Note: the PDK is modified. The flow below ran on ASAP7 with modified .lib files, in which the cells' delays, pin capacitances and power were randomly rescaled. The results are therefore not those of the original ASAP7. The other PDK files (.lef, .gds, wire RC) are unchanged.

--- src/rtl/hazard_stall_ctrl_pkg.sv ---
`default_nettype none
// +----------------------------------------------------------------------------+
// | hazard_stall_ctrl_pkg                                                      |
// | Shared sequencer state encoding and pipeline-control bundle.               |
// | Revision: 1.0                                                              |
// +----------------------------------------------------------------------------+
package hazard_stall_ctrl_pkg;

   typedef enum logic [1:0] {
      run      = 2'd0,
      stall    = 2'd1,
      redirect = 2'd2
   } hazard_state_t;

   typedef struct packed {
      logic pc_ld;
      logic if_id_ld;
      logic id_ex_ld;
      logic ex_mem_ld;
      logic mem_wb_ld;
      logic if_id_flush;
      logic id_ex_flush;
      logic redirect_sel;
   } pipe_ctrl_t;

   localparam pipe_ctrl_t C_CTRL_NORMAL       = pipe_ctrl_t'(8'b11111_000);
   localparam pipe_ctrl_t C_CTRL_FREEZE       = pipe_ctrl_t'(8'b00000_000);
   localparam pipe_ctrl_t C_CTRL_LOAD_USE     = pipe_ctrl_t'(8'b00111_010);
   localparam pipe_ctrl_t C_CTRL_REDIRECT_RUN = pipe_ctrl_t'(8'b11111_110);
   localparam pipe_ctrl_t C_CTRL_REDIRECT_LAT = pipe_ctrl_t'(8'b11111_111);

   function automatic logic any_frozen(input pipe_ctrl_t c);
      return ~(c.pc_ld & c.if_id_ld & c.id_ex_ld & c.ex_mem_ld & c.mem_wb_ld);
   endfunction

endpackage
`default_nettype wire

--- src/rtl/hazard_stall_ctrl_sat_counter.sv ---
`default_nettype none
// +----------------------------------------------------------------------------+
// | sat_counter                                                                |
// | Up-counter that sticks at all-ones instead of wrapping.                    |
// | Revision: 1.0                                                              |
// +----------------------------------------------------------------------------+
module sat_counter #(
   parameter int WIDTH = 32
) (
   input  logic             clk,
   input  logic             rst,
   input  logic             inc_i,
   output logic [WIDTH-1:0] count_o
);

   localparam logic [WIDTH-1:0] C_ONE = {{(WIDTH-1){1'b0}}, 1'b1};

   logic [WIDTH-1:0] count_q;
   logic [WIDTH-1:0] count_d;

   always_comb begin
      count_d = count_q;
      if (inc_i && !(&count_q)) begin
         count_d = count_q + C_ONE;
      end
   end

   always_ff @(posedge clk or posedge rst) begin
      if (rst) begin
         count_q <= '0;
      end else begin
         count_q <= count_d;
      end
   end

   assign count_o = count_q;

endmodule
`default_nettype wire

--- src/rtl/hazard_stall_ctrl.sv ---
`default_nettype none
// +----------------------------------------------------------------------------+
// | hazard_stall_ctrl                                                          |
// | Per-cycle load/flush sequencer for the 5-stage rv32i pipeline.             |
// | Revision: 1.0                                                              |
// +----------------------------------------------------------------------------+
module hazard_stall_ctrl
   import hazard_stall_ctrl_pkg::*;
#(
   parameter int CNT_WIDTH = 32
) (
   input  logic                 clk,
   input  logic                 rst,
   input  logic [4:0]           IF_ID_rs1_i,
   input  logic [4:0]           IF_ID_rs2_i,
   input  logic [4:0]           ID_EX_rd_i,
   input  logic                 ID_EX_mem_read_i,
   input  logic                 imem_read_i,
   input  logic                 imem_resp_i,
   input  logic                 dmem_req_i,
   input  logic                 dmem_resp_i,
   input  logic                 EX_redirect_i,
   output logic                 pc_ld_o,
   output logic                 IF_ID_ld_o,
   output logic                 ID_EX_ld_o,
   output logic                 EX_MEM_ld_o,
   output logic                 MEM_WB_ld_o,
   output logic                 IF_ID_flush_o,
   output logic                 ID_EX_flush_o,
   output logic                 redirect_sel_o,
   output logic [CNT_WIDTH-1:0] stall_cnt_o,
   output logic [CNT_WIDTH-1:0] flush_cnt_o
);

   hazard_state_t state_q, state_d;
   logic          pending_q, pending_d;
   logic          discard_q, discard_d;

   pipe_ctrl_t    ctrl;
   logic          redirect_applied;
   logic          imem_miss;
   logic          mem_stall;
   logic          load_use;

   assign imem_miss = imem_read_i & ~imem_resp_i;
   assign mem_stall = imem_miss | (dmem_req_i & ~dmem_resp_i);
   assign load_use  = ID_EX_mem_read_i & (ID_EX_rd_i != 5'd0) &
                      ((ID_EX_rd_i == IF_ID_rs1_i) | (ID_EX_rd_i == IF_ID_rs2_i));

   always_comb begin
      state_d          = state_q;
      pending_d        = pending_q;
      discard_d        = discard_q;
      ctrl             = C_CTRL_NORMAL;
      redirect_applied = 1'b0;

      unique case (state_q)
         redirect: begin
            // Latched redirect always completes; a fresh miss is honoured next cycle.
            ctrl             = C_CTRL_REDIRECT_LAT;
            redirect_applied = 1'b1;
            pending_d        = 1'b0;
            discard_d        = 1'b0;
            state_d          = mem_stall ? stall : run;
         end
         run, stall: begin
            if (mem_stall) begin
               ctrl    = C_CTRL_FREEZE;
               state_d = stall;
               if (EX_redirect_i) begin
                  pending_d = 1'b1;
                  if (imem_miss) begin
                     discard_d = 1'b1;
                  end
               end
            end else if ((state_q == stall) && pending_q) begin
               // Release cycle: hold the pipe, soak up the stale fetch as a NOP.
               ctrl             = C_CTRL_FREEZE;
               ctrl.if_id_ld    = discard_q;
               ctrl.if_id_flush = discard_q;
               state_d          = redirect;
            end else begin
               state_d = run;
               if (EX_redirect_i) begin
                  ctrl             = C_CTRL_REDIRECT_RUN;
                  redirect_applied = 1'b1;
               end else if (load_use) begin
                  ctrl = C_CTRL_LOAD_USE;
               end
            end
         end
         default: begin
            state_d   = run;
            pending_d = 1'b0;
            discard_d = 1'b0;
         end
      endcase
   end

   always_ff @(posedge clk or posedge rst) begin
      if (rst) begin
         state_q   <= run;
         pending_q <= 1'b0;
         discard_q <= 1'b0;
      end else begin
         state_q   <= state_d;
         pending_q <= pending_d;
         discard_q <= discard_d;
      end
   end

   assign pc_ld_o        = ctrl.pc_ld;
   assign IF_ID_ld_o     = ctrl.if_id_ld;
   assign ID_EX_ld_o     = ctrl.id_ex_ld;
   assign EX_MEM_ld_o    = ctrl.ex_mem_ld;
   assign MEM_WB_ld_o    = ctrl.mem_wb_ld;
   assign IF_ID_flush_o  = ctrl.if_id_flush;
   assign ID_EX_flush_o  = ctrl.id_ex_flush;
   assign redirect_sel_o = ctrl.redirect_sel;

   sat_counter #(.WIDTH(CNT_WIDTH)) u_stall_cnt (
      .clk     (clk),
      .rst     (rst),
      .inc_i   (any_frozen(ctrl)),
      .count_o (stall_cnt_o)
   );

   sat_counter #(.WIDTH(CNT_WIDTH)) u_flush_cnt (
      .clk     (clk),
      .rst     (rst),
      .inc_i   (redirect_applied),
      .count_o (flush_cnt_o)
   );

endmodule
`default_nettype wire

--- config.mk ---
export PLATFORM = asap7
export DESIGN_NAME = hazard_stall_ctrl
export DESIGN_NICKNAME = d
export VERILOG_FILES = /design/src/rtl/hazard_stall_ctrl_pkg.sv /design/src/rtl/hazard_stall_ctrl_sat_counter.sv /design/src/rtl/hazard_stall_ctrl.sv
export SDC_FILE = /design/constraint.sdc
export NUM_CORES = 1
export LEC_CHECK = 0
export BUFFER_PORTS_ARGS = -buffer_cell BUFx2_ASAP7_75t_R
export CELL_PAD_IN_SITES_DETAIL_PLACEMENT = 0
export CELL_PAD_IN_SITES_GLOBAL_PLACEMENT = 1
export CORE_MARGIN = 1
export CORE_UTILIZATION = 40
export CORNER = TC
export DETAILED_ROUTE_END_ITERATION = 10
export PLACE_DENSITY_LB_ADDON = 0.1
export SYNTH_ARGS = -nofsm -noshare
export SYNTH_HDL_FRONTEND = slang
export SYNTH_SLANG_ARGS = --single-unit
export TC_NLDM_LIB_FILES = /design/modified/asap7sc7p5t_AO_RVT_TT_nldm_211120.lib /design/modified/asap7sc7p5t_INVBUF_RVT_TT_nldm_220122.lib /design/modified/asap7sc7p5t_OA_RVT_TT_nldm_211120.lib /design/modified/asap7sc7p5t_SIMPLE_RVT_TT_nldm_211120.lib /design/modified/asap7sc7p5t_SEQ_RVT_TT_nldm_220123.lib
--- constraint.sdc ---
# times in ps, capacitances in fF
create_clock -name clk -period 330 [get_ports clk]
set_input_delay 66 -clock clk [delete_from_list [all_inputs] [get_ports clk]]
set_output_delay 66 -clock clk [all_outputs]
set_load 5 [all_outputs]
--- asap7_excerpts/config.mk ---
# Excerpt of asap7/config.mk
# A value set with ?= is a default, which the design's own settings replace.
export DONT_USE_CELLS          = *x1p*_ASAP7* *xp*_ASAP7*
export DONT_USE_CELLS          += SDF* ICG*
export IO_PLACER_H             ?= M4
export IO_PLACER_V             ?= M5
export MIN_ROUTING_LAYER       ?= M2
export MIN_CLK_ROUTING_LAYER   ?= M4
export MAX_ROUTING_LAYER       ?= M7
--- asap7_excerpts/tech.lef ---
# Excerpt of asap7/lef/asap7_tech_1x_201209.lef
LAYER M1
  TYPE ROUTING ;
  DIRECTION VERTICAL ;
  PITCH 0.036 ;
  WIDTH 0.018 ;
END M1
LAYER M2
  TYPE ROUTING ;
  DIRECTION HORIZONTAL ;
  WIDTH 0.018 ;
  PITCH 0.045 0.036 ;
END M2
LAYER M3
  TYPE ROUTING ;
  DIRECTION VERTICAL ;
  PITCH 0.036 ;
  WIDTH 0.018 ;
END M3
LAYER M4
  TYPE ROUTING ;
  DIRECTION HORIZONTAL ;
  PITCH 0.048 ;
  WIDTH 0.024 ;
END M4
LAYER M5
  TYPE ROUTING ;
  DIRECTION VERTICAL ;
  PITCH 0.048 ;
  WIDTH 0.024 ;
END M5
LAYER M6
  TYPE ROUTING ;
  DIRECTION HORIZONTAL ;
  PITCH 0.064 ;
  WIDTH 0.032 ;
END M6
LAYER M7
  TYPE ROUTING ;
  DIRECTION VERTICAL ;
  PITCH 0.064 ;
  WIDTH 0.032 ;
  TYPE ROUTING ;
  DIRECTION VERTICAL ;
END M7
# Excerpt of asap7/lef/asap7sc7p5t_28_R_1x_220121a.lef
SITE asap7sc7p5t
  CLASS CORE ;
  SIZE 0.054 BY 0.270 ;
END asap7sc7p5t
--- asap7_excerpts/setRC.tcl ---
# Excerpt of asap7/setRC.tcl
# Resistance in kohm and capacitance in fF, per um of wire. Final timing uses extracted values instead.
set_layer_rc -layer M2 -resistance 4.62311E-02 -capacitance 1.84542E-01
set_layer_rc -layer M3 -resistance 3.63251E-02 -capacitance 1.53955E-01
set_layer_rc -layer M4 -resistance 2.03083E-02 -capacitance 1.89434E-01
set_layer_rc -layer M5 -resistance 1.93005E-02 -capacitance 1.71593E-01
set_layer_rc -layer M6 -resistance 1.18619E-02 -capacitance 1.76146E-01
set_layer_rc -layer M7 -resistance 1.25311E-02 -capacitance 1.47030E-01
set_wire_rc -signal -resistance 3.23151E-02 -capacitance 1.73323E-01
set_wire_rc -clock -resistance 5.13971E-02 -capacitance 1.44549E-01
--- asap7_excerpts/modified/cells.lib ---
/* modified .lib (not the original values) */
/* An excerpt, not the whole library; the values are the modified ones that the flow read. Cells:
   for some kinds of gate, the type with the most total area after synthesis of the first run. It
   also covers part of the worst setup path after synthesis of the first run. Delay tables are given
   for some arcs of that path, cut to the rows and columns near its slews and loads. Where several
   tables fit an arc's edges, the slowest sets its delay; tables that set no delay on this path are
   left out. Further tables are examples, with their first few index points only. All files have the
   units and conditions of the first. Other cells, attributes and tables are omitted. */
/* /design/modified/asap7sc7p5t_AO_RVT_TT_nldm_211120.lib (modified) */
library (asap7sc7p5t_AO_RVT_TT_nldm_211120) {
  delay_model : table_lookup;
  capacitive_load_unit (1,ff);
  leakage_power_unit : "1pW";
  time_unit : "1ps";
  voltage_unit : "1V";
  input_threshold_pct_fall : 50;
  input_threshold_pct_rise : 50;
  nom_voltage : 0.7;
  output_threshold_pct_fall : 50;
  output_threshold_pct_rise : 50;
  slew_lower_threshold_pct_fall : 10;
  slew_lower_threshold_pct_rise : 10;
  slew_upper_threshold_pct_fall : 90;
  slew_upper_threshold_pct_rise : 90;
  lu_table_template (delay_template_7x7_x1) {
    variable_1 : input_net_transition;
    variable_2 : total_output_net_capacitance;
  }
  cell (AO21x1_ASAP7_75t_R) {
    area : 0.08748;
    leakage_power () {
      value : 152.88;
    }
    pin (Y) {
      direction : output;
      function : "(A1 * A2) + (B)";
      max_capacitance : 46.08;
      timing () {
        related_pin : "B";
        timing_sense : positive_unate;
        timing_type : combinational;
        when : "(!A1 * A2)";
        cell_fall (delay_template_7x7_x1) {
          index_1 ("40, 80");
          index_2 ("2.88, 5.76");
          values ( \
            "23.2085, 29.2434", \
            "27.2514, 33.3776" \
          );
        }
      }
    }
    pin (A1) {
      direction : input;
      capacitance : 0.528224;
    }
    pin (A2) {
      direction : input;
      capacitance : 0.541519;
    }
    pin (B) {
      direction : input;
      capacitance : 0.5422;
    }
  }
}
/* /design/modified/asap7sc7p5t_INVBUF_RVT_TT_nldm_220122.lib (modified) */
library (asap7sc7p5t_INVBUF_RVT_TT_nldm_211120) {
  lu_table_template (delay_template_7x7_x1) {
    variable_1 : input_net_transition;
    variable_2 : total_output_net_capacitance;
  }
  cell (BUFx2_ASAP7_75t_R) {
    area : 0.0729;
    leakage_power () {
      value : 129.605;
    }
    pin (Y) {
      direction : output;
      function : "A";
      max_capacitance : 92.16;
      timing () {
        related_pin : "A";
        timing_sense : positive_unate;
        timing_type : combinational;
        cell_fall (delay_template_7x7_x1) {
          index_1 ("20, 40");
          index_2 ("11.52, 23.04");
          values ( \
            "38.8705, 56.4105", \
            "45.0338, 62.4957" \
          );
        }
      }
    }
    pin (A) {
      direction : input;
      capacitance : 0.577021;
    }
  }
  cell (INVx1_ASAP7_75t_R) {
    area : 0.04374;
    leakage_power () {
      value : 48.0893;
    }
    pin (Y) {
      direction : output;
      function : "!A";
      max_capacitance : 46.08;
      timing () {
        related_pin : "A";
        timing_sense : negative_unate;
        timing_type : combinational;
        cell_rise (delay_template_7x7_x1) {
          index_1 ("5, 10, 20");
          index_2 ("0.72, 1.44");
          values ( \
            "6.35458, 9.05395", \
            "8.00341, 10.6866", \
            "10.6657, 14.0471" \
          );
        }
      }
    }
    pin (A) {
      direction : input;
      capacitance : 0.619928;
    }
  }
}
/* /design/modified/asap7sc7p5t_OA_RVT_TT_nldm_211120.lib (modified) */
library (asap7sc7p5t_OA_RVT_TT_nldm_211120) {
  lu_table_template (delay_template_7x7_x1) {
    variable_1 : input_net_transition;
    variable_2 : total_output_net_capacitance;
  }
  cell (OA21x2_ASAP7_75t_R) {
    area : 0.10206;
    pin (Y) {
      direction : output;
      function : "(A1 * B) + (A2 * B)";
      max_capacitance : 92.16;
      timing () {
        related_pin : "A1";
        timing_sense : positive_unate;
        timing_type : combinational;
        cell_rise (delay_template_7x7_x1) {
          index_1 ("5, 10, 20, 40");
          index_2 ("1.44, 2.88");
          values ( \
            "13.252, 15.569", \
            "14.2075, 16.5229", \
            "16.2873, 18.5675", \
            "19.795, 22.1247" \
          );
        }
      }
    }
    pin (A1) {
      direction : input;
      capacitance : 0.715542;
    }
    pin (A2) {
      direction : input;
      capacitance : 0.754509;
    }
    pin (B) {
      direction : input;
      capacitance : 0.738724;
    }
  }
  cell (OAI21x1_ASAP7_75t_R) {
    area : 0.11664;
    leakage_power () {
      value : 180.71;
    }
    pin (Y) {
      direction : output;
      function : "(!A1 * !A2) + (!B)";
      max_capacitance : 46.08;
    }
    pin (A1) {
      direction : input;
      capacitance : 1.435;
    }
    pin (A2) {
      direction : input;
      capacitance : 1.22872;
    }
    pin (B) {
      direction : input;
      capacitance : 1.61339;
    }
  }
}
/* /design/modified/asap7sc7p5t_SIMPLE_RVT_TT_nldm_211120.lib (modified) */
library (asap7sc7p5t_SIMPLE_RVT_TT_nldm_211120) {
  lu_table_template (delay_template_7x7_x1) {
    variable_1 : input_net_transition;
    variable_2 : total_output_net_capacitance;
  }
  power_lut_template (power_template_7x7_x1) {
    variable_1 : input_transition_time;
    variable_2 : total_output_net_capacitance;
  }
  cell (AND2x2_ASAP7_75t_R) {
    area : 0.08748;
    leakage_power () {
      value : 124.322;
    }
    pin (Y) {
      direction : output;
      function : "(A * B)";
      max_capacitance : 92.16;
    }
    pin (A) {
      direction : input;
      capacitance : 0.478493;
    }
    pin (B) {
      direction : input;
      capacitance : 0.521059;
    }
  }
  cell (AND5x1_ASAP7_75t_R) {
    area : 0.11664;
    pin (Y) {
      direction : output;
      function : "(A * B * C * D * E)";
      max_capacitance : 368.64;
      timing () {
        related_pin : "E";
        timing_sense : positive_unate;
        timing_type : combinational;
        cell_rise (delay_template_7x7_x1) {
          index_1 ("5, 10");
          index_2 ("5.76, 11.52");
          values ( \
            "36.9895, 51.355", \
            "37.5863, 51.9474" \
          );
        }
      }
    }
    pin (A) {
      direction : input;
      capacitance : 0.510299;
    }
    pin (B) {
      direction : input;
      capacitance : 0.462985;
    }
    pin (C) {
      direction : input;
      capacitance : 0.462067;
    }
    pin (D) {
      direction : input;
      capacitance : 0.463491;
    }
    pin (E) {
      direction : input;
      capacitance : 0.499974;
    }
  }
  cell (NAND2x1_ASAP7_75t_R) {
    area : 0.08748;
    leakage_power () {
      value : 117.694;
    }
    pin (Y) {
      direction : output;
      function : "(!A) + (!B)";
      max_capacitance : 46.08;
      timing () {
        related_pin : "A";
        timing_sense : negative_unate;
        timing_type : combinational;
        cell_rise (delay_template_7x7_x1) {
          index_1 ("5, 10");
          index_2 ("0.72, 1.44");
          values ( \
            "7.26397, 9.33891", \
            "8.46475, 10.6078" \
          );
        }
      }
    }
    pin (A) {
      direction : input;
      capacitance : 1.00999;
    }
    pin (B) {
      direction : input;
      capacitance : 1.01014;
    }
  }
  cell (NOR2x1_ASAP7_75t_R) {
    area : 0.08748;
    leakage_power () {
      value : 129.659;
    }
    pin (Y) {
      direction : output;
      function : "(!A * !B)";
      max_capacitance : 46.08;
      timing () {
        related_pin : "B";
        timing_sense : negative_unate;
        timing_type : combinational;
        cell_fall (delay_template_7x7_x1) {
          index_1 ("5, 10, 20");
          index_2 ("2.88, 5.76");
          values ( \
            "10, 16.3722", \
            "11.1825, 17.5295", \
            "13.5096, 19.9233" \
          );
        }
      }
    }
    pin (A) {
      direction : input;
      capacitance : 1.02139;
    }
    pin (B) {
      direction : input;
      capacitance : 1.03752;
    }
  }
  cell (OR4x1_ASAP7_75t_R) {
    area : 0.10206;
    leakage_power () {
      value : 88.8269;
    }
    pin (Y) {
      direction : output;
      function : "(A) + (B) + (C) + (D)";
      max_capacitance : 46.08;
      timing () {
        related_pin : "A";
        timing_sense : positive_unate;
        timing_type : combinational;
        cell_rise (delay_template_7x7_x1) {
          index_1 ("5, 10");
          index_2 ("0.72, 1.44, 2.88");
          values ( \
            "9.44755, 11.5935, 15.6696", \
            "10.634, 12.7698, 16.8497" \
          );
        }
      }
      internal_power () {
        related_pin : "D";
        rise_power (power_template_7x7_x1) {
          index_1 ("5, 10, 20");
          index_2 ("0.72, 1.44, 2.88");
          values ( \
            "0.0711844, 0.0741132, 0.076664", \
            "0.0689091, 0.071698, 0.0743752", \
            "0.0659709, 0.0679982, 0.0704347" \
          );
        }
      }
    }
    pin (A) {
      direction : input;
      capacitance : 0.81676;
    }
    pin (B) {
      direction : input;
      capacitance : 0.756041;
    }
    pin (C) {
      direction : input;
      capacitance : 0.750454;
    }
    pin (D) {
      direction : input;
      capacitance : 0.777108;
    }
  }
  cell (TIEHIx1_ASAP7_75t_R) {
    area : 0.04374;
    leakage_power () {
      value : 1.02589;
    }
    pin (H) {
      direction : output;
      function : "1";
    }
  }
  cell (XNOR2x2_ASAP7_75t_R) {
    area : 0.16038;
    leakage_power () {
      value : 182.133;
    }
    pin (Y) {
      direction : output;
      function : "(A * B) + (!A * !B)";
      max_capacitance : 92.16;
      timing () {
        related_pin : "A";
        timing_sense : negative_unate;
        timing_type : combinational;
        when : "!B";
        cell_rise (delay_template_7x7_x1) {
          index_1 ("5, 10, 20");
          index_2 ("1.44, 2.88, 5.76");
          values ( \
            "28.0657, 31.2841, 37.107", \
            "29.3677, 32.5776, 38.4177", \
            "31.8255, 35.032, 40.8635" \
          );
        }
      }
      internal_power () {
        related_pin : "B";
        when : "!A";
        rise_power (power_template_7x7_x1) {
          index_1 ("5, 10");
          index_2 ("1.44, 2.88, 5.76");
          values ( \
            "0.298712, 0.303493, 0.308191", \
            "0.296297, 0.300879, 0.305406" \
          );
        }
      }
    }
    pin (A) {
      direction : input;
      capacitance : 1.00183;
    }
    pin (B) {
      direction : input;
      capacitance : 0.968558;
    }
  }
}
/* /design/modified/asap7sc7p5t_SEQ_RVT_TT_nldm_220123.lib (modified) */
library (asap7sc7p5t_SEQ_RVT_TT_nldm_220123) {
  lu_table_template (delay_template_7x7) {
    variable_1 : input_net_transition;
    variable_2 : total_output_net_capacitance;
  }
  power_lut_template (passive_power_template_7x1) {
    variable_1 : input_transition_time;
  }
  cell (DFFASRHQNx1_ASAP7_75t_R) {
    area : 0.37908;
    leakage_power () {
      value : 464.574;
    }
    pin (QN) {
      direction : output;
      function : "IQN";
      max_capacitance : 46.08;
      timing () {
        related_pin : "CLK";
        timing_sense : non_unate;
        timing_type : rising_edge;
        cell_rise (delay_template_7x7) {
          index_1 ("5, 10, 20");
          index_2 ("0.72, 1.44, 2.88");
          values ( \
            "47.1831, 51.9548, 59.8015", \
            "48.7698, 53.54, 61.392", \
            "51.8568, 56.6428, 64.4864" \
          );
        }
      }
    }
    pin (CLK) {
      direction : input;
      capacitance : 0.472157;
      internal_power () {
        when : "(!D * !RESETN * !SETN * !QN)";
        rise_power (passive_power_template_7x1) {
          index_1 ("5, 10, 20");
          values ( \
            "0.19759, 0.19544, 0.191829" \
          );
        }
      }
    }
    pin (D) {
      direction : input;
      capacitance : 0.572913;
    }
    pin (RESETN) {
      direction : input;
      capacitance : 0.754586;
    }
    pin (SETN) {
      direction : input;
      capacitance : 1.10104;
    }
    ff (IQN,IQNN) {
      clear : "!SETN";
      clocked_on : "CLK";
      next_state : "!D";
      preset : "!RESETN";
    }
  }
}
Results with the modified .lib:
# Word level (Yosys, flattened, before mapping)
# Cells that the tools add are included.
# classes
n_mux	20
add_sub_neg	2
n_eq_ne	7
bitwise_logic	13
n_reduce_logical	12
# ops
cell	n
$add 32x1->32 const B	2
$reduce_and 32->1	2
$mux 8	4
$pmux 8 s2	1
$mux 1	11
$eq 5x5->1	2
$and 1x1->1	8
$ne 2x2->1 const B	3
$reduce_bool 5->1	1
$mux 2	2
$pmux 2 s2	1
$logic_and 1x1->1	3
$not 1->1	3
$reduce_and 3->1	1
$eq 2x1->1 const B	1
$eq 2x2->1 const B	1
$logic_not 1->1	2
$logic_not 2->1	1
$or 1x1->1	2
$pmux 1 s2	1
$reduce_and 2->1	1
$reduce_or 2->1	1
# word_totals
ff_bits	68
output_inout_bits	72
in_bits	23
elab_cells	59

# Logic depth before layout (Yosys ltp)
# Gate-level depths: netlist of the first run.
# depth
depth_word	14
ltp_mapped	8
depth_no_buf	6

# Cells and area by module
# From an unflattened synthesis of the first run, not the netlist that was laid out.
# hier_totals
hier_cells	398
hier_area_um2	57.956
# by_module_without_submodules
mod	seq_area_each_um2	instances	area_per_inst_um2	cells_each
sat_counter	12.131	2	25.646	172
hazard_stall_ctrl	1.516	1	6.663	54

# Worst setup path before layout of the first run
# Ideal clock, no wire load.
# synth_path
kind	input to output
from	input port ID_EX_rd_i[4]
to	output port IF_ID_ld_o
stages	6
t_arrival_ps	212.8
required_time_ps	264.0
n_path_buf	1
path_slack_ps	51.2
cell_sequence	XNOR2x2 AND5x1 OA21x2 NOR2x1 BUFx2 AO21x1
# synth_via
elab_chain_len	8
elab_cells_between_ends	11
cone_classes	2 x eq/ne; 5 x mux; 3 x bitwise; 1 x reduce/logical
# synth_lines
element	line_no	rtl
from (decl)	hazard_stall_ctrl.sv:16	input logic [4:0] ID_EX_rd_i,
$eq 5x5->1 / $reduce_bool 5->1 (equally long branches)	hazard_stall_ctrl.sv:48, hazard_stall_ctrl.sv:47	
$or 1x1->1 / $and 1x1->1 (equally long branches)	hazard_stall_ctrl.sv:48, hazard_stall_ctrl.sv:47	
$and 1x1->1 (*)	hazard_stall_ctrl.sv:47	assign load_use = ID_EX_mem_read_i & (ID_EX_rd_i != 5'd0) &
$mux 8 (*)	hazard_stall_ctrl.sv:87	end else if (load_use) begin
$mux 8 (*)	hazard_stall_ctrl.sv:84	if (EX_redirect_i) begin
$mux 8 (*)	hazard_stall_ctrl.sv:76	end else if ((state_q == stall) && pending_q) begin
$mux 8 (*)	hazard_stall_ctrl.sv:67	if (mem_stall) begin
$pmux 8 s2 (*)	hazard_stall_ctrl.sv:57	unique case (state_q)
to (decl)	hazard_stall_ctrl.sv:24	output logic IF_ID_ld_o,
# Every way passes the cells marked *; elsewhere a longest branch is shown, timed or not.

# Worst setup path in the final report of the first run
# layout_path
from	register state_q[1]
to	output port ID_EX_flush_o
# layout_via
elab_chain_len	5
elab_cells_between_ends	8
cone_classes	2 x eq/ne; 3 x mux; 3 x reduce/logical
# layout_lines
element	line_no	rtl
from (decl)	hazard_stall_ctrl.sv:35	hazard_state_t state_q, state_d;
from (signal assigned)	hazard_stall_ctrl.sv:102	state_q <= run;
from (signal assigned)	hazard_stall_ctrl.sv:106	state_q <= state_d;
$eq 2x1->1	hazard_stall_ctrl.sv:57, hazard_stall_ctrl.sv:76	
$logic_and 1x1->1	hazard_stall_ctrl.sv:76	
$mux 8	hazard_stall_ctrl.sv:76	
$mux 8	hazard_stall_ctrl.sv:67	
$pmux 8 s2 (*)	hazard_stall_ctrl.sv:57	
to (decl)	hazard_stall_ctrl.sv:29	output logic ID_EX_flush_o,
# Marks and branches as above.

# The excerpt's cells in the synthesized netlist of the first run
# synth_cells_by_type
cell_type	n	total_area_um2
DFFASRHQNx1	68	25.777
XNOR2x2	60	9.623
OR4x1	32	3.266
INVx1	72	3.149
NOR2x1	10	0.875
BUFx2	11	0.802
OAI21x1	6	0.700
AND2x2	6	0.525
OA21x2	5	0.510
NAND2x1	5	0.437
AO21x1	4	0.350
AND5x1	2	0.233
TIEHIx1	1	0.044
other types (14)	75	8.136
total	357	54.427

# Cell delays on the worst setup path before layout of the first run
# Ideal clock, no wire load.
# synth_path_start
kind	input to output
input_arrival_ps	66.0
# synth_arcs
cell_type	pins	edge_in_out	in_slew_ps	output_load_fF	cell_delay_ps	t_out_ps
XNOR2x2	A->Y	fall->rise	0.0	0.50	24.7	90.7
AND5x1	E->Y	rise->rise	8.4	0.71	24.8	115.4
OA21x2	A1->Y	rise->rise	10.1	2.05	15.2	130.7
NOR2x1	B->Y	rise->fall	9.3	3.66	12.7	143.4
BUFx2	A->Y	fall->fall	20.3	13.07	41.3	184.7
AO21x1	B->Y	fall->fall	44.3	5.00	28.1	212.8
# synth_path_end
t_arrival_ps	212.8
required_time_ps	264.0
path_slack_ps	51.2

Results with the modified .lib:
==> flow_metrics.env, run 1 <==
export IMPL_vias=3767
export IMPL_dp_cells=594
export IMPL_route_detailed_drc=0
export IMPL_dieArea_um2=187
export IMPL_criticalPathCategory="flip-flop to primary output"
export IMPL_rsz0062_at_grt="no"
export IMPL_clock_latency_ps=59
export IMPL_drt_iter0_markers=88
export IMPL_synth_avg_cell_area_um2=0.152
export IMPL_synth_compound_area_share_pct=3.80
export IMPL_htreeDepth=3
export IMPL_fin_util_pct=52.0
export IMPL_core_area_um2=132
export IMPL_min_from="EX_redirect_i"
export IMPL_power_density_mw_per_mm2=9580
export IMPL_ant_nets=0
export IMPL_clock_fmax_mhz=3170
export IMPL_port_buffers=94
export IMPL_fp_dieW_um=13.7
export IMPL_yosysMostFrequentCell="INVx1"
export IMPL_setup_viol=0
export IMPL_row_count=42
export IMPL_crit_slowest_cell="DFFASRHQNx1"
export IMPL_cp_top_family="buffers and inverters"
export IMPL_internal_power_mw=0.363
export IMPL_cp_data_required_time_ps=264
export IMPL_dp_hpwl_um=797
export IMPL_start_util_pct=41.3
export IMPL_clkPwrFrac_pct=28.8
export IMPL_yosys_warnings=1
export IMPL_synth_top_cells_by_count="INVx1, DFFASRHQNx1, XNOR2x2"
export IMPL_fin_setup_tns_ps=0
export IMPL_fin_cells=612
export IMPL_syn_area_um2=54.4
export IMPL_crit_buf_inv=3
export IMPL_ios=95
export IMPL_clk_pin_slew_worst_paths_ps=20
export IMPL_synthXorXnorAreaFrac_pct=19.9
export IMPL_first_pass_iters=2
export IMPL_overflow=0
export IMPL_drt_total_wl_mm=1.03
export IMPL_cts_sinks=68
export IMPL_grt_pass1_vias=3747
export IMPL_drive_above_1_share_pct=37.7
export IMPL_finalInstanceArea_um2=68.5
export IMPL_slowest_delay_ps=72
export IMPL_run_status="finished, final reports clean"
export IMPL_grt_pass1_wl_mm=1.71
export IMPL_critPathLaunchType="flip-flop"
export IMPL_cts_hold_buf=0
export IMPL_synth_top_flop_cell="DFFASRHQNx1"
export IMPL_period_share_pct=95.6
export IMPL_gp_congestion=0.555
export IMPL_timing_rr_start="u_flush_cnt.count_o[13]"
export IMPL_pwr_share_seq_pct=32.9
export IMPL_synth_cell_type_count=27
export IMPL_finalHoldViolations=0
export IMPL_cts_root_buffer="BUFx4"
export IMPL_comb_power_share_pct=38.4
export IMPL_synthArstFlopShare_pct=100
export IMPL_peakVddDrop_v=0.00338
export IMPL_slew_limit_headroom_pct=65.0
export IMPL_synthAdderAreaFrac_pct=0
export IMPL_cts_buffers=9
export IMPL_min_period_ps=316
export IMPL_synth_simple_gate_area_share_pct=20.9
export IMPL_swShare_pct=44.6
export IMPL_skew_ps=4.31
export IMPL_p_sw_mw=0.293
export IMPL_holdWs_ps=24.6
export IMPL_nNetsFinal=546
export IMPL_syn2layout_area_growth_pct=25.9
export IMPL_synth_area_leaders="DFFASRHQNx1, XNOR2x2, OR4x1, INVx1, OR3x1"
export IMPL_tightestPinTransition_ps=112
export IMPL_startpoint="state_q[1]"
export IMPL_grt_max_degree=43
export IMPL_synth_seq_cells=68
export IMPL_die_h_um=13.7
export IMPL_cts_tree="built"
export IMPL_cts_resized=0
export IMPL_syn_inst=357
export IMPL_drv_cap=0
export IMPL_clockBufferDepth=2
export IMPL_synth_comb_area_leader="simple AND/OR/NAND/NOR gates"
export IMPL_wl_per_cell_um=1.69
export IMPL_p_leak_nw=57.4
export IMPL_cp_arrival_ps=250
export IMPL_slew_violations=0
export IMPL_vias_per_cell=6.16
export IMPL_diodes=0
export IMPL_fillers=745
export IMPL_critPathCaptureType="primary output"
export IMPL_hold_path_class="primary input to flip-flop"
export IMPL_synth_top_area_share_pct=47.4
export IMPL_track_usage_pct=7.26
export IMPL_seq_area_frac_synth_pct=47.4
export IMPL_critPathMaxFanout=6
export IMPL_synth_top_cell_by_area="DFFASRHQNx1"
export IMPL_cts_setup_buffers=0
export IMPL_placed_cell_area_um2=66.1
export IMPL_crit_chain="BUFx6f > AOI21x1 > AO21x1 > BUFx3 > NAND2x1 > BUFx2"
[power by group through the flow]
stage	combinational [mW]	clock, mW	sequential, mW
after floorplan	0.197	0	0.214
after global placement	0.251	0	0.220
after global routing	0.264	0.199	0.219
final	0.252	0.189	0.216
after detailed placement	0.253	0	0.220
after CTS	0.253	0.191	0.216
[per-layer routing]
metal  routed length, um  track usage (%)
M2                   383             15.7
M3                   510             14.2
M4                    87             2.68
M5                    52             3.14
M6                     0                0
M7                     0                0
[cell type report]
cell class / instances / area [um2] / area share, %
flip-flops and latches: 68 / 25.8 / 37.6
repair buffers: 102 / 7.73 / 11.3
inverters: 72 / 3.16 / 4.62
clock buffers: 15 / 2.06 / 3.00
clock inverters: 1 / 0.0875 / 0.128
multi-input cells: 202 / 24.3 / 35.4
tie cells: 68 / 2.97 / 4.34
well taps: 84 / 2.45 / 3.58
[worst paths after layout]
path	to	slack, ps	depth (start not counted)
worst max-delay path	ID_EX_flush_o	14	6
worst min-delay path	pending_q	25	3
max in group asynchronous	u_stall_cnt.count_o[30]	207	3
worst min register to register	u_stall_cnt.count_o[31]	54	1
worst max register to register	u_flush_cnt.count_o[27]	37	6
min in group asynchronous	discard_q	32	2
[state kept, by name, indices dropped and copies added, names as in the netlist]
register and cells:
u_flush_cnt.count_o 32, pending_q 1, state_q 2, discard_q 1, u_stall_cnt.count_o 32
[tightest hold or removal path: cells and delay by family]
family	cells	cell delay, ps
simple gates	1	9
compound gates	1	5
buf+inv	1	16
[kinds of logic (layout without fill, tap and decap cells)]
kind of cell | Yosys count | after routing
simple gates | 116 | 116
buf+inv | 86 | 190
compound gates | 19 | 19
xor+xnor | 67 | 67
other cells | 1 | 68
flops | 68 | 68
[through the flow]
stage,worst slack [ps],power [mW]
after floorplan,51.2,0.412
after global placement,32.7,0.471
after detailed placement,28.0,0.473
after CTS,9.39,0.661
after global routing,3.49,0.682
final,14.4,0.656
[cell usage in the layout, fill, tap and decap left out, types with 3 or more instances in the layout]
cell,count
BUFx4,9
OR5x1,19
BUFx2,94
OA21x2,5
BUFx6f,3
TIEHIx1,68
AO21x1,4
BUFx8,3
NAND2x1,5
BUFx10,3
OAI21x1,6
OR3x1,29
OR4x1,32
INVx1,71
OR2x2,7
XNOR2x2,60
NOR2x1,10
BUFx3,5
DFFASRHQNx1,68
XNOR2x1,7
AND2x2,6
(Power assumes the default switching activity.)
==> run 2, diff against run 1 <==
CORE_ASPECT_RATIO = 1.4   (was not set)
SYNTH_HIERARCHICAL = 1   (was not set)
SYNTH_MINIMUM_KEEP_SIZE = 0   (was not set)
Results with the modified .lib:
==> flow_metrics.env, run 2 <==
export IMPL_vias=4179
export IMPL_drt_iter0_markers=110
export IMPL_synthArstFlopShare_pct=100
export IMPL_fin_util_pct=51.6
export IMPL_crit_slowest_cell="DFFASRHQNx1"
export IMPL_row_count=52
export IMPL_cts_resized=0
export IMPL_vias_per_cell=6.12
export IMPL_syn_inst=398
export IMPL_syn2layout_area_growth_pct=26.3
export IMPL_cts_buffers=9
export IMPL_port_buffers=94
export IMPL_slowest_delay_ps=79
export IMPL_grt_pass1_wl_mm=1.96
export IMPL_synthAdderAreaFrac_pct=0
export IMPL_synth_top_cells_by_count="INVx1, DFFASRHQNx1, OR3x1"
export IMPL_grt_max_degree=33
export IMPL_peakVddDrop_v=0.00362
export IMPL_setup_viol=0
export IMPL_skew_ps=3.69
export IMPL_cts_sinks=68
export IMPL_synth_top_cell_by_area="DFFASRHQNx1"
export IMPL_synth_cell_type_count=31
export IMPL_htreeDepth=3
export IMPL_cp_data_required_time_ps=264
export IMPL_critPathCaptureType="primary output"
export IMPL_layout_commonest_cell="BUFx2"
export IMPL_yosysMostFrequentCell="INVx1"
export IMPL_p_sw_mw=0.338
export IMPL_period_share_pct=94.2
export IMPL_yosys_warnings=34
export IMPL_nNetsFinal=598
export IMPL_ant_nets=0
export IMPL_clock_fmax_mhz=3220
export IMPL_slew_limit_headroom_pct=69.3
export IMPL_dp_hpwl_um=971
export IMPL_power_density_mw_per_mm2=9810
export IMPL_clock_latency_ps=58
export IMPL_grt_pass1_vias=4095
export IMPL_syn_area_um2=58.0
export IMPL_cts_tree="built"
export IMPL_synth_area_leaders="DFFASRHQNx1, XNOR2x2, INVx1, XNOR2x1, OR3x1"
export IMPL_synth_avg_cell_area_um2=0.146
export IMPL_swShare_pct=47.1
export IMPL_synth_comb_area_leader="simple AND/OR/NAND/NOR gates"
export IMPL_cp_arrival_ps=245
export IMPL_track_usage_pct=7.69
export IMPL_run_status="finished, final reports clean"
export IMPL_min_period_ps=311
export IMPL_cts_setup_buffers=0
export IMPL_tightestPinTransition_ps=98.2
export IMPL_dieArea_um2=198
export IMPL_synth_top_flop_cell="DFFASRHQNx1"
export IMPL_synthXorXnorAreaFrac_pct=16.5
export IMPL_crit_chain="INVx1 > OR5x1 > NAND2x1 > BUFx2"
export IMPL_critPathMaxFanout=7
export IMPL_core_area_um2=142
export IMPL_clockBufferDepth=2
export IMPL_synth_seq_cells=68
export IMPL_final_cell_mix="BUFx2, INVx1, DFFASRHQNx1, TIEHIx1, OR3x1"
export IMPL_p_leak_nw=61.8
export IMPL_drt_total_wl_mm=1.21
export IMPL_synth_simple_gate_area_share_pct=26.7
export IMPL_critPathLaunchType="flip-flop"
export IMPL_reg2reg_depth=8
export IMPL_clk_pin_slew_worst_paths_ps=19
export IMPL_internal_power_mw=0.380
export IMPL_clkPwrFrac_pct=23.5
export IMPL_pwr_share_seq_pct=36.8
export IMPL_slew_violations=0
export IMPL_gp_congestion=0.535
export IMPL_first_pass_iters=4
export IMPL_power_total_mw=0.718
export IMPL_seq_area_frac_synth_pct=44.5
export IMPL_comb_power_share_pct=39.7
export IMPL_holdWs_ps=12.9
export IMPL_cts_hold_buf=0
export IMPL_route_detailed_drc=0
export IMPL_drv_cap=0
export IMPL_ios=95
export IMPL_rsz0062_at_grt="no"
export IMPL_hold_path_class="primary input to asynchronous set/reset pin"
export IMPL_drive_above_1_share_pct=35.4
export IMPL_cts_root_buffer="BUFx4"
export IMPL_overflow=0
export IMPL_fin_setup_tns_ps=0
export IMPL_wl_per_cell_um=1.77
export IMPL_finalHoldViolations=0
export IMPL_criticalPathCategory="flip-flop to primary output"
export IMPL_synth_top_area_share_pct=44.5
export IMPL_die_h_um=16.2
export IMPL_diodes=0
export IMPL_start_util_pct=40.9
export IMPL_synth_compound_area_share_pct=5.18
export IMPL_fp_dieW_um=12.2
==> run 2: cell type report <==
type	count	area, um2
repair buffers	108	8.08
clock buffers	15	1.82
inverters	79	3.47
fillers	838	68.6
tie cells	68	2.97
multi-input cells	241	28.0
flip-flops and latches	68	25.8
well taps	104	3.03
==> run 2: power by group through the flow <==
stage / Clock, mW / Combinational (mW) / Sequential, mW
final: 0.169 / 0.285 / 0.264
after global routing: 0.180 / 0.298 / 0.269
after CTS: 0.172 / 0.288 / 0.264
after detailed placement: 0 / 0.287 / 0.268
after global placement: 0 / 0.287 / 0.267
after floorplan: 0 / 0.223 / 0.255
==> run 2: path summary, 6_finish.rpt <==
kind                                    startpoint                 endpoint  slack (ps)
max reg2reg                             state_q[1]  u_flush_cnt/count_o[23]          49
min                                            rst                discard_q          13
min in group clk                     EX_redirect_i                pending_q          26
max                                     state_q[1]            IF_ID_flush_o          19
max in group asynchronous                      rst  u_stall_cnt/count_o[14]         256
min reg2reg                u_stall_cnt/count_o[31]  u_stall_cnt/count_o[31]          52
==> run 2: cells by family after synthesis <==
family | Yosys count
compound gates | 26
other cells | 3
simple gates | 157
xor+xnor | 58
buf+inv | 86
flops | 68
==> run 2: worst max-delay path, delay by kind of cell, from the launching register on <==
| family | cells | cell delay [ps] |
|---|---|---|
| buffers and inverters | 2 | 58 |
| flip-flops | 1 | 79 |
| AND/OR/NAND/NOR | 2 | 49 |
==> run 2: metrics by stage <==
step | area [um2] | std cells | setup WS, ps
after global placement | 71.4 | 668 | -0.887
after CTS | 73.2 | 683 | 16.0
final | 73.2 | 683 | 19.1
after global routing | 73.2 | 683 | 7.62
after detailed placement | 71.4 | 668 | -2.86
after floorplan | 60.8 | 463 | 7.02
==> run 2: routing by layer <==
metal  track usage, %  wire length, um
M2               14.9              407
M3               17.0              672
M4               1.94               64
M5               3.55               66
M6                  0                1
M7                  0                0
==> run 3, diff against run 2 <==
ABC_AREA = 1   (was not set)
Results with the modified .lib:
==> flow_metrics.env, run 3 <==
export IMPL_syn_area_um2=84.6
export IMPL_start_util_pct=40.6
export IMPL_dieArea_um2=274
export IMPL_syn2layout_area_growth_pct=16.0
export IMPL_cp_arrival_ps=236
export IMPL_seq_area_frac_synth_pct=30.5
export IMPL_synth_top_cell_by_area="DFFASRHQNx1"
export IMPL_drive_above_1_share_pct=28.9
export IMPL_fin_setup_tns_ps=0
export IMPL_ant_nets=0
export IMPL_ff_latch_area_um2=25.8
export IMPL_criticalPathCategory="flip-flop to primary output"
export IMPL_slew_violations=0
export IMPL_fp_dieW_um=14.3
export IMPL_synthXorXnorAreaFrac_pct=3.48
export IMPL_rsz0062_at_grt="no"
export IMPL_clock_fmax_mhz=3310
export IMPL_pre_cts_slack_ps=49.7
export IMPL_synth_cell_type_count=36
export IMPL_critPathLaunchType="flip-flop"
export IMPL_placed_cell_area_um2=96.1
export IMPL_critPathMaxFanout=7
export IMPL_synth_avg_cell_area_um2=0.125
export IMPL_yosys_warnings=34
export IMPL_synthAdderAreaFrac_pct=0
export IMPL_grt_pass1_wl_mm=3.09
export IMPL_track_usage_pct=8.94
export IMPL_grt_max_degree=33
export IMPL_cts_setup_buffers=0
export IMPL_m3_length_mm=1.15
export IMPL_grt_pass1_vias=6114
export IMPL_fillers=1203
export IMPL_synthArstFlopShare_pct=100
export IMPL_port_buffers=94
export IMPL_die_h_um=19.2
export IMPL_vias_per_cell=6.31
export IMPL_multiInputGateArea_um2=51.6
export IMPL_htreeDepth=3
export IMPL_vias=6122
export IMPL_gp_congestion=0.565
export IMPL_synth_top_flop_cell="DFFASRHQNx1"
export IMPL_yosysMostFrequentCell="NOR2x1"
export IMPL_diodes=0
export IMPL_synth_comb_area_leader="simple AND/OR/NAND/NOR gates"
export IMPL_peakVddDrop_v=0.00364
export IMPL_skew_ps=4.67
export IMPL_fin_util_pct=47.1
export IMPL_synth_simple_gate_area_share_pct=41.0
export IMPL_layout_commonest_cell="NOR2x1"
export IMPL_slew_limit_headroom_pct=66.6
export IMPL_p_leak_nw=88.3
export IMPL_final_cell_mix="NOR2x1, BUFx2, INVx1"
export IMPL_dp_hpwl_mm=1.61
export IMPL_hold_path_class="primary input to asynchronous set/reset pin"
export IMPL_finalInstanceArea_um2=98.2
export IMPL_overflow=0
export IMPL_syn_inst=676
export IMPL_finalHoldViolations=0
export IMPL_row_count=63
export IMPL_synth_seq_cells=68
export IMPL_period_share_pct=91.6
export IMPL_synth_area_leaders="DFFASRHQNx1, NOR2x1, NAND2x1, AOI21x1, OAI21x1"
export IMPL_drv_cap=0
export IMPL_cts_buffers=9
export IMPL_first_pass_iters=3
export IMPL_m2_length_um=632
export IMPL_cts_sinks=68
export IMPL_cp_data_required_time_ps=264
export IMPL_ios=95
export IMPL_tightestPinTransition_ps=107
export IMPL_critPathCaptureType="primary output"
export IMPL_cts_root_buffer="BUFx4"
export IMPL_cts_hold_buf=0
export IMPL_route_detailed_drc=0
export IMPL_synth_top_cells_by_count="NOR2x1, INVx1, NAND2x1"
export IMPL_wl_per_cell_um=2.02
export IMPL_fin_cells=970
export IMPL_core_area_um2=209
export IMPL_nNetsFinal=862
export IMPL_dp_cells=952
export IMPL_wl_m4_um=87
export IMPL_drt_iter0_markers=45
export IMPL_synth_compound_area_share_pct=16.4
export IMPL_fin_ws_ps=27.7
export IMPL_power_density_mw_per_mm2=7990
export IMPL_drt_total_wl_mm=1.96
export IMPL_clk_pin_slew_worst_paths_ps=22
export IMPL_clock_latency_ps=61
export IMPL_setup_viol=0
export IMPL_clockBufferDepth=2
export IMPL_cts_resized=0
export IMPL_cts_tree="built"
export IMPL_min_period_ps=302
export IMPL_run_status="finished, final reports clean"
export IMPL_synth_top_area_share_pct=30.5
run 3: changes by cell type in the layout (fill, tap and decap cells not counted), moves of 24 or more:
cell,change
OAI21x1,+33
NOR2x1,+104
AOI21x1,+38
OR3x1,-31
NAND2x1,+63
OR4x1,-24
AND2x2,+34
XNOR2x2,-30
AND3x1,+30
run 3: cells by family (layout without fill, tap and decap cells):
family,after synthesis,count (layout)
and+or+nand+nor,350,350
other,3,68
xor gates and xnor gates,18,18
AOI/OAI and AO/OA,126,126
buffers and inverters,111,214
DFF,68,68
run 3: routing by layer:
| layer | up-vias | GRT usage, % | share of wire [%] |
|---|---|---|---|
| M7 | - | 0 | 0 |
| M6 | 0 | 0 | 0 |
| M2 | 3417 | 15.7 | 32 |
| M3 | 230 | 22.0 | 59 |
| M5 | 0 | 3.16 | 4.5 |
| M1 | 2395 | - | - |
| M4 | 80 | 1.97 | 4.4 |
run 3: critical path, cell delays in order, from the launching register on:
cell	delay, ps
DFFASRHQNx1	69
BUFx3	29
NOR2x2	10
INVx2	8
OAI21x1	16
AO21x2	19
BUFx2	24
run 3: per-stage QoR:
step                      power (mW)  hold WS, ps
after floorplan                0.537         54.8
after global placement         0.606         59.9
after detailed placement       0.610         61.3
after CTS                      0.793         5.92
after global routing           0.818         4.67
final                          0.785         7.92
run 3: layout make-up:
| type | instances | area share [%] |
|---|---|---|
| clock inverters | 2 | 0.149 |
| well taps | 126 | 3.74 |
| multi-input cells | 494 | 52.5 |
| clock buffers | 14 | 1.81 |
| inverters | 88 | 3.98 |
| repair buffers | 110 | 8.52 |
| tie cells | 68 | 3.03 |
| flip-flops and latches | 68 | 26.3 |
run 3: worst paths after layout:
| kind | from | end | slack [ps] | depth (start not counted) |
|---|---|---|---|---|
| min in group clk | imem_read_i | discard_q | 30 | 3 |
| setup reg to reg | u_stall_cnt/count_o[1] | u_stall_cnt/count_o[18] | 68 | 8 |
| max in group asynchronous | rst | u_stall_cnt/count_o[22] | 258 | 3 |
| setup / recovery | state_q[1] | ID_EX_flush_o | 28 | 6 |
| hold / removal | rst | state_q[1] | 8 | 2 |
| hold reg to reg | u_flush_cnt/count_o[7] | u_flush_cnt/count_o[7] | 60 | 1 |
run 3: report_power, final:
group / internal (mW) / switching, mW
Combinational: 0.121 / 0.242
Clock: 0.0864 / 0.0949
Sequential: 0.166 / 0.0742
Total: 0.374 / 0.411
